===== config.mk =====
export PLATFORM = asap7
export DESIGN_NAME = bp_call_ret
export DESIGN_NICKNAME = d
export VERILOG_FILES = /design/src/rtl/bp_call_ret.sv
export SDC_FILE = /design/constraint.sdc
export NUM_CORES = 1
export LEC_CHECK = 0
export BUFFER_PORTS_ARGS = -buffer_cell BUFx2_ASAP7_75t_R
export CAP_MARGIN = 20
export CELL_PAD_IN_SITES_DETAIL_PLACEMENT = 1
export CELL_PAD_IN_SITES_GLOBAL_PLACEMENT = 2
export CORE_ASPECT_RATIO = 1.2
export CORE_UTILIZATION = 37
export CORNER = WC
export DETAILED_ROUTE_END_ITERATION = 8
export HOLD_SLACK_MARGIN = 8.0
export PLACE_DENSITY_LB_ADDON = 0.1
export SLEW_MARGIN = 10
export SYNTH_ARGS = -nofsm -noshare
export SYNTH_HDL_FRONTEND = slang
export SYNTH_SLANG_ARGS = --single-unit

===== constraint.sdc =====
# times in ps, capacitances in fF
create_clock -name clk -period 1910 [get_ports clk]
set_clock_uncertainty 10 [all_clocks]
set_input_delay 191 -clock clk [delete_from_list [all_inputs] [get_ports clk]]
set_output_delay 191 -clock clk [all_outputs]
set_load 0.5 [all_outputs]

===== src/rtl/bp_call_ret.sv =====
// bp_call_ret: pre-decode call/return/branch predictor between fetch and decode.
// Classifies each accepted fetch packet using RISC-V link-register hints
// (x1/x5), drives the return-address-stack push/pop/address lines, and
// registers a jump/next-PC prediction behind a single-entry valid/ready stage.
`ifndef ADDR_WIDTH
`define ADDR_WIDTH 32
`endif

module bp_call_ret (
  input  logic                     clk,
  input  logic                     rst,
  input  logic                     fetch_bp_valid,
  input  logic [`ADDR_WIDTH-1:0]   fetch_bp_pc,
  input  logic [31:0]              fetch_bp_instruction,
  output logic                     bp_fetch_ready,
  input  logic                     commit_bp_flush,
  output logic [`ADDR_WIDTH-1:0]   bp_ras_addr,
  output logic                     bp_ras_push,
  output logic                     bp_ras_pop,
  input  logic [`ADDR_WIDTH-1:0]   ras_bp_addr,
  output logic                     bp_decode_valid,
  output logic [`ADDR_WIDTH-1:0]   bp_decode_pc,
  output logic [31:0]              bp_decode_instruction,
  output logic                     bp_decode_jump,
  output logic [`ADDR_WIDTH-1:0]   bp_decode_next_pc,
  input  logic                     decode_bp_ready,
  output logic                     bp_csrf_call_add,
  output logic                     bp_csrf_ret_add
);

  localparam int AW = `ADDR_WIDTH;

  localparam logic [6:0] OPC_JAL    = 7'b1101111;
  localparam logic [6:0] OPC_JALR   = 7'b1100111;
  localparam logic [6:0] OPC_BRANCH = 7'b1100011;

  // x1 (ra) and x5 (t0) are the link registers used as call/return hints.
  function automatic logic is_link(input logic [4:0] r);
    return (r == 5'd1) || (r == 5'd5);
  endfunction

  // J-type immediate from instruction bits [31:12], sign-extended to AW.
  function automatic logic [AW-1:0] j_imm(input logic [19:0] f);
    logic [20:0] imm;
    imm = {f[19], f[7:0], f[8], f[18:9], 1'b0};
    return {{(AW-21){imm[20]}}, imm};
  endfunction

  // B-type immediate from bits [31:25] and [11:7], sign-extended to AW.
  function automatic logic [AW-1:0] b_imm(input logic [6:0] hi, input logic [4:0] lo);
    logic [12:0] imm;
    imm = {hi[6], lo[0], hi[5:0], lo[4:1], 1'b0};
    return {{(AW-13){imm[12]}}, imm};
  endfunction

  logic [6:0]    opcode_s;
  logic [4:0]    rd_s;
  logic [4:0]    rs1_s;
  logic          rd_link_s;
  logic          rs1_link_s;
  logic [AW-1:0] pc_plus4_s;
  logic [AW-1:0] b_imm_s;
  logic          fire_s;
  logic          jump_s;
  logic [AW-1:0] next_pc_s;
  logic          push_s;
  logic          pop_s;

  logic          valid_r;
  logic [AW-1:0] pc_r;
  logic [31:0]   instr_r;
  logic          jump_r;
  logic [AW-1:0] next_pc_r;
  logic          call_r;
  logic          ret_r;

  assign opcode_s   = fetch_bp_instruction[6:0];
  assign rd_s       = fetch_bp_instruction[11:7];
  assign rs1_s      = fetch_bp_instruction[19:15];
  assign rd_link_s  = is_link(rd_s);
  assign rs1_link_s = is_link(rs1_s);
  assign pc_plus4_s = fetch_bp_pc + AW'(32'd4);
  assign b_imm_s    = b_imm(fetch_bp_instruction[31:25], fetch_bp_instruction[11:7]);

  // Single-entry output stage: accept whenever empty or being drained.
  assign bp_fetch_ready = !valid_r || decode_bp_ready;
  assign fire_s         = fetch_bp_valid && bp_fetch_ready && !commit_bp_flush;

  // Classify the incoming packet and form the prediction and RAS intent.
  always_comb begin
    jump_s    = 1'b0;
    next_pc_s = pc_plus4_s;
    push_s    = 1'b0;
    pop_s     = 1'b0;
    case (opcode_s)
      OPC_JAL: begin
        jump_s    = 1'b1;
        next_pc_s = fetch_bp_pc + j_imm(fetch_bp_instruction[31:12]);
        push_s    = rd_link_s;
      end
      OPC_JALR: begin
        if (rd_link_s && rs1_link_s && (rd_s != rs1_s)) begin
          // Coroutine swap: return to the stacked address, push our own link.
          push_s    = 1'b1;
          pop_s     = 1'b1;
          jump_s    = 1'b1;
          next_pc_s = ras_bp_addr;
        end else if (rd_link_s) begin
          // Indirect call: target unknown here, only record the return address.
          push_s    = 1'b1;
        end else if (rs1_link_s) begin
          pop_s     = 1'b1;
          jump_s    = 1'b1;
          next_pc_s = ras_bp_addr;
        end else begin
          push_s    = 1'b0;
          pop_s     = 1'b0;
        end
      end
      OPC_BRANCH: begin
        // Backward-taken / forward-not-taken static prediction.
        if (b_imm_s[AW-1]) begin
          jump_s    = 1'b1;
          next_pc_s = fetch_bp_pc + b_imm_s;
        end else begin
          jump_s    = 1'b0;
          next_pc_s = pc_plus4_s;
        end
      end
      default: begin
        jump_s    = 1'b0;
        next_pc_s = pc_plus4_s;
      end
    endcase
  end

  // RAS control lines are only live for a packet that actually fires.
  always_comb begin
    bp_ras_push = 1'b0;
    bp_ras_pop  = 1'b0;
    bp_ras_addr = '0;
    if (fire_s) begin
      bp_ras_push = push_s;
      bp_ras_pop  = pop_s;
      bp_ras_addr = push_s ? pc_plus4_s : '0;
    end else begin
      bp_ras_push = 1'b0;
      bp_ras_pop  = 1'b0;
      bp_ras_addr = '0;
    end
  end

  // Output register: flush beats fire beats drain; stalls hold everything.
  always_ff @(posedge clk) begin
    if (rst) begin
      valid_r   <= 1'b0;
      pc_r      <= '0;
      instr_r   <= 32'd0;
      jump_r    <= 1'b0;
      next_pc_r <= '0;
      call_r    <= 1'b0;
      ret_r     <= 1'b0;
    end else if (commit_bp_flush) begin
      valid_r   <= 1'b0;
      call_r    <= 1'b0;
      ret_r     <= 1'b0;
    end else if (fire_s) begin
      valid_r   <= 1'b1;
      pc_r      <= fetch_bp_pc;
      instr_r   <= fetch_bp_instruction;
      jump_r    <= jump_s;
      next_pc_r <= next_pc_s;
      call_r    <= push_s;
      ret_r     <= pop_s;
    end else begin
      call_r    <= 1'b0;
      ret_r     <= 1'b0;
      if (decode_bp_ready) begin
        valid_r <= 1'b0;
      end
    end
  end

  assign bp_decode_valid       = valid_r;
  assign bp_decode_pc          = pc_r;
  assign bp_decode_instruction = instr_r;
  assign bp_decode_jump        = jump_r;
  assign bp_decode_next_pc     = next_pc_r;
  assign bp_csrf_call_add      = call_r;
  assign bp_csrf_ret_add       = ret_r;

endmodule


==> flow_metrics.tcl, run 1 <==
set metrics [dict create \
    status "finished, final reports clean" \
    cp_cell_sequence "BUFx2 > AND4x2 > AND3x1 > AND5x2 > AND4x2 > AND5x1 > XNOR2x2 > NOR2x1 > BUFx2" \
    cts_tree "done" \
    root_buffer "BUFx4" \
    ys_ff_latch 100 \
    fin_crit_ps 952 \
    maxCapViolCount 0 \
    fin_crit_sh_pct 49.9 \
    core_um2 372 \
    drt_wl_total_um 4660 \
    ys_warn_count 1 \
    finalPower_uw 139 \
    arrival_ps 751 \
    start_util_pct 37.5 \
    die_x_um 19.7 \
    cts_resized 0 \
    required_ps 1709 \
    drt_first_pass_iters 4 \
    worst_pin_slew_ps 276 \
    postSynthAreaPerCell_um2 0.114 \
    seq_area_frac_synth_pct 20.9 \
    slew_headroom_pct 13.8 \
    pin_count 236 \
    synth_most_common_cell "BUFx2" \
    slew_viol_final 0 \
    r2r-end "bp_csrf_call_add" \
    hold_viol 0 \
    die_height_um 23.3 \
    fillers 2514 \
    holdPathStages 1 \
    die_area_um2 459 \
    worstHoldStart "bp_decode_next_pc[22]" \
    ant_nets 0 \
    pre_cts_slack_ps 960 \
    syn_nets 1327 \
    dp_hpwl_um 3590 \
    async_reset_ff_share_pct 0 \
    cts_max_level 3 \
    r2r_cells 7 \
    gr-total-overflow 0 \
    grt_pass1_wl_um 6630 \
    synth.top_cell.area_share_pct 20.9 \
    worstSetupStartpointType "input pin" \
    cp_max_fo 12 \
    grt_start_max_net_pins 93 \
    rr_startpoint "bp_decode_valid" \
    layout.nets 1413 \
    hold_path_end "bp_decode_next_pc[22]" \
    viasPerCell 7.78 \
    diodes 0 \
    slowest_delay_ps 90 \
    vias 11400 \
    area_growth_pct 8.49 \
    drt_iter0_drc 304 \
    cp_slowest_cell "AND3x1" \
    clkTransAtPathRegs_ps 57 \
    final.setup.tns_ps 0 \
    rsz0062_at_grt "no" \
    routedWlPerCell_um 3.17 \
    ys_top_cells_by_count "BUFx2, INVx1, OA211x2" \
    placementRows 78 \
    drcViolationCount 0 \
    r2r_slack_ps 1295 \
    port_buffers 235 \
    powerDensity_mw_per_mm2 916 \
    synth-main-ff-cell "DFFHQNx1" \
    multiInputGateArea_um2 90.7 \
    clock.fmax_mhz 1050 \
    p_leak_nw 1840 \
    grt_use_total_pct 12.1 \
    cts_buffer_depth 2 \
    syn_area_um2 139 \
    setup_viol 0 \
    grt_pass1_vias 10500 \
    synthTopCellsByArea "DFFHQNx1, OA211x2, BUFx2" \
    layout-drive-gt1-share_pct 54.3 \
    end_kind "primary output" \
    irDropWorstVdd_mv 0.318 \
    cts_hold_buf 0 \
    worst_slack_ps 958 \
    synth.distinct_cells 45 \
    hold_path_class "reg2reg" \
    worst-setup-path-type "in2out" \
    hold_ws_ps 75.6 \
    yosys.area.top_type "DFFHQNx1" \
    regArea_um2 29.2 \
    clock-sinks 100 \
    cts_setup_buffers 0 \
    gp_congestion 0.585 \
    clk_latency_ps 108 \
    synth_cells 1224 \
    numCtsBuffers 9 \
]
[worst max-delay path by stage]
| stage | from | to | slack, ps | cells after the start |
|---|---|---|---|---|
| finish | fetch_bp_pc[2] | bp_ras_addr[31] | 958 | 9 |
| global route | bp_decode_valid | bp_ras_addr[1] | 926 | 7 |
| CTS | fetch_bp_pc[2] | bp_ras_addr[31] | 959 | 9 |
| detailed placement | fetch_bp_pc[2] | bp_ras_addr[31] | 960 | 9 |
| global placement | fetch_bp_pc[2] | bp_ras_addr[31] | 969 | 9 |
| floorplan | fetch_bp_pc[2] | bp_ras_addr[31] | 1094 | 9 |
[layout by cell type (no fill, tap or decap), drive strengths merged, types with 55 or more instances in the layout]
master,netlist,final
OA211,109,109
DFFHQN,100,100
BUF,169,254
AO21,66,66
AND2,71,71
OR2,89,89
XOR2,62,62
INV,148,151
OA21,55,55
[state kept, by name, indices dropped and copies added (netlist names)]
| name | flops |
|---|---|
| bp_csrf_call_add | 1 |
| bp_csrf_ret_add | 1 |
| bp_decode_instruction | 32 |
| bp_decode_jump | 1 |
| bp_decode_next_pc | 32 |
| bp_decode_pc | 32 |
| bp_decode_valid | 1 |
[where the power goes]
group / switching [mW] / internal (mW) / total [mW] / leakage (nW)
Clock: 0.0215 / 0.0106 / 0.0322 / 32.7
Sequential: 0.000937 / 0.0525 / 0.0537 / 274
Combinational: 0.0247 / 0.0265 / 0.0528 / 1540
[layout make-up]
cell class / count / area share [%]
Multi-Input combinational cell: 807 / 60.0
Sequential cell: 100 / 19.3
Timing Repair Buffer: 244 / 11.8
Inverter: 148 / 4.31
Tap cell: 156 / 3.01
Clock inverter: 6 / 0.858
Clock buffer: 10 / 0.742
[logic make-up (layout without fill, tap and decap cells)]
family          after synthesis  in the layout  share of synthesized area (%)
buf+inv                     317            408                           14.0
simple gates                354            354                           23.3
xor+xnor                    109            109                           12.5
flops                       100            100                           20.9
fa+ha+maj                     7              7                          0.763
compound gates              337            337                           28.4
[metal layers]
layer	vias up	wire length [um]	global-route usage [%]
M7	-	0	0
M4	126	317	3.63
M1	4301	-	-
M5	0	121	2.37
M2	6455	1800	25.1
M3	559	2420	26.9
M6	0	0	0
[critical path, delay by kind of cell]
| kind | cells | cell delay [ps] |
|---|---|---|
| AND/OR/NAND/NOR | 6 | 408 |
| buffers and inverters | 2 | 85 |
| XOR/XNOR | 1 | 61 |
[metrics by stage]
step / area [um^2] / utilization (%) / std cells
2_1_floorplan: 139 / - / 1224
3_3_place_gp: 149 / 40.0 / 1455
3_5_place_dp: 149 / 40.0 / 1455
4_1_cts: 151 / 40.7 / 1471
5_1_grt: 151 / 40.7 / 1471
6_report: 151 / 40.7 / 1471
No activity file was read; power rests on OpenSTA's default activity.
==> run 2: changes to the inputs <==
--- a/config.mk
+++ b/config.mk
@@ -5,12 +5,13 @@
 export SDC_FILE = /design/constraint.sdc
 export NUM_CORES = 1
 export LEC_CHECK = 0
+export ABC_AREA = 1
 export BUFFER_PORTS_ARGS = -buffer_cell BUFx2_ASAP7_75t_R
 export CAP_MARGIN = 20
 export CELL_PAD_IN_SITES_DETAIL_PLACEMENT = 1
 export CELL_PAD_IN_SITES_GLOBAL_PLACEMENT = 2
 export CORE_ASPECT_RATIO = 1.2
-export CORE_UTILIZATION = 37
+export CORE_UTILIZATION = 31
 export CORNER = WC
 export DETAILED_ROUTE_END_ITERATION = 8
 export HOLD_SLACK_MARGIN = 8.0
==> constraint.sdc (replaced) <==
# times in ps, capacitances in fF
create_clock -name clk -period 810 [get_ports clk]
set_clock_uncertainty 10 [all_clocks]
set_input_delay 81 -clock clk [delete_from_list [all_inputs] [get_ports clk]]
set_output_delay 81 -clock clk [all_outputs]
set_load 0.5 [all_outputs]
==> flow_metrics.tcl, run 2 <==
set metrics [dict create \
    status "finished, final reports clean" \
    worst-setup-path-type "reg2out" \
    synth_cells 1438 \
    grt_use_total_pct 11.3 \
    core_um2 495 \
    hold_ws_ps 20.7 \
    grt_pass1_vias 12400 \
    drt_first_pass_iters 4 \
    synth-main-ff-cell "DFFHQNx1" \
    end_kind "primary output" \
    clk_latency_ps 87 \
    routedWlPerCell_um 3.10 \
    synthTopCellsByArea "DFFHQNx1, OA21x2, AOI21x1" \
    maxCapViolCount 0 \
    postSynthAreaPerCell_um2 0.108 \
    die_area_um2 594 \
    syn_nets 1541 \
    layout-drive-gt1-share_pct 39.9 \
    synth.top_cell.area_share_pct 18.8 \
    layout.cells.non_filler 1816 \
    port_buffers 235 \
    layout_commonest_cell "INVx1" \
    cts_resized 0 \
    worstSetupStartpointType "register" \
    yosys.area.top_type "DFFHQNx1" \
    cts_buffer_depth 2 \
    seq_area_frac_synth_pct 18.8 \
    r2r_cells 7 \
    regArea_um2 29.2 \
    r2r-end "bp_decode_next_pc[7]" \
    cts_hold_buf 0 \
    cp_slowest_cell "DFFHQNx1" \
    wl_m3_um 2900 \
    grt_start_max_net_pins 66 \
    dp_cells 1800 \
    gp_congestion 0.581 \
    design_area_um2 176 \
    cp_cell_sequence "OR2x2 > AND2x2 > AND3x1 > INVx2 > BUFx3 > NOR2x1 > BUFx2" \
    cp_num_cells 7 \
    m2Wirelength_um 2270 \
    vias 13100 \
    placed_area_um2 173 \
    rr_startpoint "bp_decode_valid" \
    m4_length_um 326 \
    rsz0062_at_grt "no" \
    clock.fmax_mhz 1610 \
    crit_family "simple AND/OR/NAND/NOR gates" \
    async_reset_ff_share_pct 0 \
    numCtsBuffers 9 \
    r2r_slack_ps 261 \
    cts_max_level 3 \
    die_height_um 26.5 \
    layout.nets 1734 \
    grt_pass1_wl_um 7990 \
    fin_crit_sh_pct 76.7 \
    ys_ff_latch 100 \
    dp_hpwl_um 4610 \
    synth_most_common_cell "INVx1" \
    placementRows 90 \
    p_leak_nw 2080 \
    die_x_um 22.4 \
    hold_path_end "bp_decode_instruction[4]" \
    arrival_ps 531 \
    layout_common_cells "INVx1, BUFx2, OA21x2, AOI21x1, NAND2x1" \
    ys_top_cells_by_count "INVx1, OA21x2, AOI21x1" \
    worstHoldStart "fetch_bp_instruction[4]" \
    viasPerCell 7.20 \
    worst_pin_slew_ps 255 \
    start_util_pct 31.4 \
    irDropWorstVdd_mv 0.738 \
    drt_iter0_drc 112 \
    cts_tree "done" \
    clkTransAtPathRegs_ps 32 \
    fin_crit_ps 622 \
    area_growth_pct 13.4 \
    setup_viol 0 \
    required_ps 719 \
    drcViolationCount 0 \
    root_buffer "BUFx8" \
    clock-sinks 100 \
    startpoint "bp_decode_valid" \
    powerDensity_mw_per_mm2 2050 \
    syn_area_um2 155 \
    hold_path_class "in2reg" \
    path_buf_inv 3 \
    final.setup.tns_ps 0 \
    hold_viol 0 \
    multiInputGateArea_um2 108 \
    slowest_delay_ps 84 \
    diodes 0 \
    ant_nets 0 \
    holdPathStages 2 \
    fillers 3242 \
    slew_headroom_pct 20.2 \
    cp_max_fo 11 \
    pin_count 236 \
    ys_warn_count 1 \
    gr-total-overflow 0 \
    drt_wl_total_um 5620 \
    cts_setup_buffers 0 \
    synth.distinct_cells 40 \
    slew_viol_final 0 \
]
## run 2: layer usage
layer | share of wire, % | track usage, % | up-vias
M1 | - | - | 4995
M2 | 40 | 24.4 | 7419
M3 | 52 | 25.0 | 540
M4 | 5.8 | 2.79 | 119
M5 | 2.2 | 2.15 | 0
M6 | 0 | 0 | 0
M7 | 0 | 0 | -
## run 2: final cells by class
type / instances / share of cell area, %
sequential: 100 / 16.6
timing repair buffer: 252 / 10.6
clock buffer: 11 / 1.08
tap: 180 / 2.98
multi-input combinational: 1006 / 61.6
inverter: 262 / 6.66
clock inverter: 5 / 0.514
## run 2: how the worst max path moves through the flow
stage | endpoint | slack [ps]
finish | bp_ras_addr[26] | 188
global route | bp_ras_addr[23] | 156
CTS | bp_ras_addr[15] | 178
detailed placement | bp_decode_next_pc[30] | 173
global placement | bp_decode_next_pc[30] | 173
floorplan | bp_decode_next_pc[17] | 288
## run 2: metrics by stage
| stage | power [mW] | setup WS [ps] | utilization (%) |
|---|---|---|---|
| 2_1_floorplan | 0.245 | 288 | - |
| 3_3_place_gp | 0.280 | 173 | 35.0 |
| 3_5_place_dp | 0.280 | 173 | 35.0 |
| 4_1_cts | 0.364 | 178 | 35.6 |
| 5_1_grt | 0.375 | 156 | 35.6 |
| 6_report | 0.361 | 188 | 35.6 |
## run 2: logic make-up (layout without fill, tap and decap cells)
kind of cell	Yosys count	count (layout)	share of synthesized area [%]
adder cells (fa/ha/maj)	7	7	0.686
XOR/XNOR	72	72	7.44
AO/OA/AOI/OAI	500	500	34.8
buffers and inverters	332	530	11.4
flip-flops	100	100	18.8
AND/OR/NAND/NOR	427	427	26.9
## run 2: power by group
group	total, mW	internal (mW)	switching [mW]
logic	0.148	0.0615	0.0843
registers	0.127	0.124	0.00279
clock network	0.0858	0.0385	0.0472
==> run 3: changes to the inputs <==
--- a/config.mk
+++ b/config.mk
@@ -11,7 +11,7 @@
 export CELL_PAD_IN_SITES_DETAIL_PLACEMENT = 1
 export CELL_PAD_IN_SITES_GLOBAL_PLACEMENT = 2
 export CORE_ASPECT_RATIO = 1.2
-export CORE_UTILIZATION = 31
+export CORE_UTILIZATION = 35
 export CORNER = WC
 export DETAILED_ROUTE_END_ITERATION = 8
 export HOLD_SLACK_MARGIN = 8.0
==> constraint.sdc (replaced) <==
# times in ps, capacitances in fF
create_clock -name clk -period 598 [get_ports clk]
set_clock_uncertainty 10 [all_clocks]
set_input_delay 59.8 -clock clk [delete_from_list [all_inputs] [get_ports clk]]
set_output_delay 59.8 -clock clk [all_outputs]
set_load 0.5 [all_outputs]
==> flow_metrics.tcl, run 3 (synthesis gave the netlist of run 2 again) <==
set metrics [dict create \
    cp_cell_sequence "BUFx2 > NAND2x2 > NOR3x2 > NAND3x1 > NOR3x1 > NAND3x1 > NOR3x1 > NOR2x1 > NOR2x1 > BUFx2" \
    grt_start_max_net_pins 69 \
    die_area_um2 532 \
    layout_commonest_cell "BUFx2" \
    worst_pin_slew_ps 237 \
    ant_nets 0 \
    clock.fmax_mhz 1740 \
    cts_tree "done" \
    finalPower_uw 493 \
    r2r_slack_ps 125 \
    dp_cells 1809 \
    cp_slowest_cell "NAND2x2" \
    clock-sinks 100 \
    grt_pass1_wl_um 7830 \
    irDropWorstVdd_mv 1.04 \
    regArea_um2 29.2 \
    layout-drive-gt1-share_pct 41.5 \
    viasPerCell 7.27 \
    multiInputGateArea_um2 108 \
    gr-total-overflow 0 \
    layout.cells.non_filler 1854 \
    final.setup.tns_ps 0 \
    port_buffers 235 \
    seqPwrFrac_pct 35.0 \
    worstSetupStartpointType "input pin" \
    cp_max_fo 8 \
    die_height_um 25.1 \
    drt_first_pass_iters 4 \
    clk_latency_ps 85 \
    r2r_cells 6 \
    placed_area_um2 175 \
    grt_pass1_vias 12600 \
    clockPowerShare_pct 23.9 \
    slowest_delay_ps 57 \
    gp_congestion 0.604 \
    vias 13500 \
    placementRows 85 \
    p_leak_nw 2150 \
    cts_max_level 3 \
    core_um2 440 \
    end_kind "primary output" \
    hold_viol 0 \
    drt_iter0_drc 102 \
    swShare_pct 36.7 \
    area_growth_pct 15.6 \
    slew_viol_final 0 \
    fillers 3060 \
    setup_viol 0 \
    root_buffer "BUFx8" \
    holdPathStages 2 \
    routedWlPerCell_um 2.94 \
    start_util_pct 35.3 \
    drt_wl_total_um 5440 \
    clkTransAtPathRegs_ps 30 \
    cts_buffer_depth 2 \
    layout_common_cells "BUFx2, INVx1, OA21x2, AOI21x1, NAND2x1" \
    dp_hpwl_um 4520 \
    worst-setup-path-type "in2out" \
    maxCapViolCount 0 \
    design_area_um2 179 \
    status "finished, final reports clean" \
    path_buf_inv 2 \
    rsz0062_at_grt "no" \
    cts_setup_buffers 0 \
    numCtsBuffers 9 \
    crit_family "simple AND/OR/NAND/NOR gates" \
    required_ps 528 \
    internal_power_uw 310 \
    drcViolationCount 0 \
    die_x_um 21.2 \
    arrival_ps 505 \
    final_util_pct 40.8 \
    power_frac_comb_pct 41.1 \
    fin_crit_ps 575 \
    powerDensity_mw_per_mm2 2750 \
    slew_headroom_pct 25.9 \
    pin_count 236 \
    power.switching_uw 181 \
    grt_use_total_pct 12.4 \
    layout.nets 1782 \
    diodes 0 \
    cp_num_cells 10 \
    hold_path_class "in2reg" \
    fin_crit_sh_pct 96.1 \
]
## run 3: cell count changes in the layout (fill, tap and decap cells not counted), sizes merged
cell     change
CKINVDC      -1
BUF         +50
INV          -1
## run 3: power by group through the flow
stage | Clock, mW | Sequential (mW) | Combinational [mW]
floorplan | 0 | 0.177 | 0.153
global placement | 0 | 0.178 | 0.200
detailed placement | 0 | 0.178 | 0.200
CTS | 0.120 | 0.173 | 0.203
global route | 0.125 | 0.173 | 0.213
finish | 0.118 | 0.173 | 0.203
## run 3: through the flow
step	hold WS, ps	worst slack (ps)
floorplan	65.1	97.0
global placement	79.7	19.8
detailed placement	80.6	24.0
CTS	8.47	13.7
global route	8.06	7.42
finish	14.5	23.4
## run 3: routing by layer
metal  GRT usage (%)  wire [um]
M7                 0          0
M4              2.88        322
M5              2.52        141
M2              25.6       2100
M6                 0          0
M3              28.3       2880
## run 3: worst register-to-register path: stages, from the launching register on
cell and delay (ps):
DFFHQNx1 83, OR2x2 52, AND2x2 59, INVx4 67
BUFx6f 69, BUFx3 66, OA21x2 49
## run 3: path summary, 6_finish.rpt
kind,from,end
min,fetch_bp_pc[9],bp_decode_pc[9]
max reg2reg,bp_decode_valid,bp_decode_pc[2]
max,fetch_bp_pc[2],bp_ras_addr[26]
min reg2reg,bp_decode_next_pc[2],bp_decode_next_pc[2]
## run 3: timing repair
item	CTS	global route
endpoints found under the hold margin	26	3
setup endpoints to repair	2	2
hold buffers	26	3
pin swaps	0	0
resized for setup	1	1
## run 3: area by class of cell
type	count	share of cell area, %
Tap cell	170	2.76
Sequential cell	100	16.3
Inverter	262	6.53
Clock buffer	13	1.19
Timing Repair Buffer	300	12.6
Multi-Input combinational cell	1006	60.4
Clock inverter	3	0.285
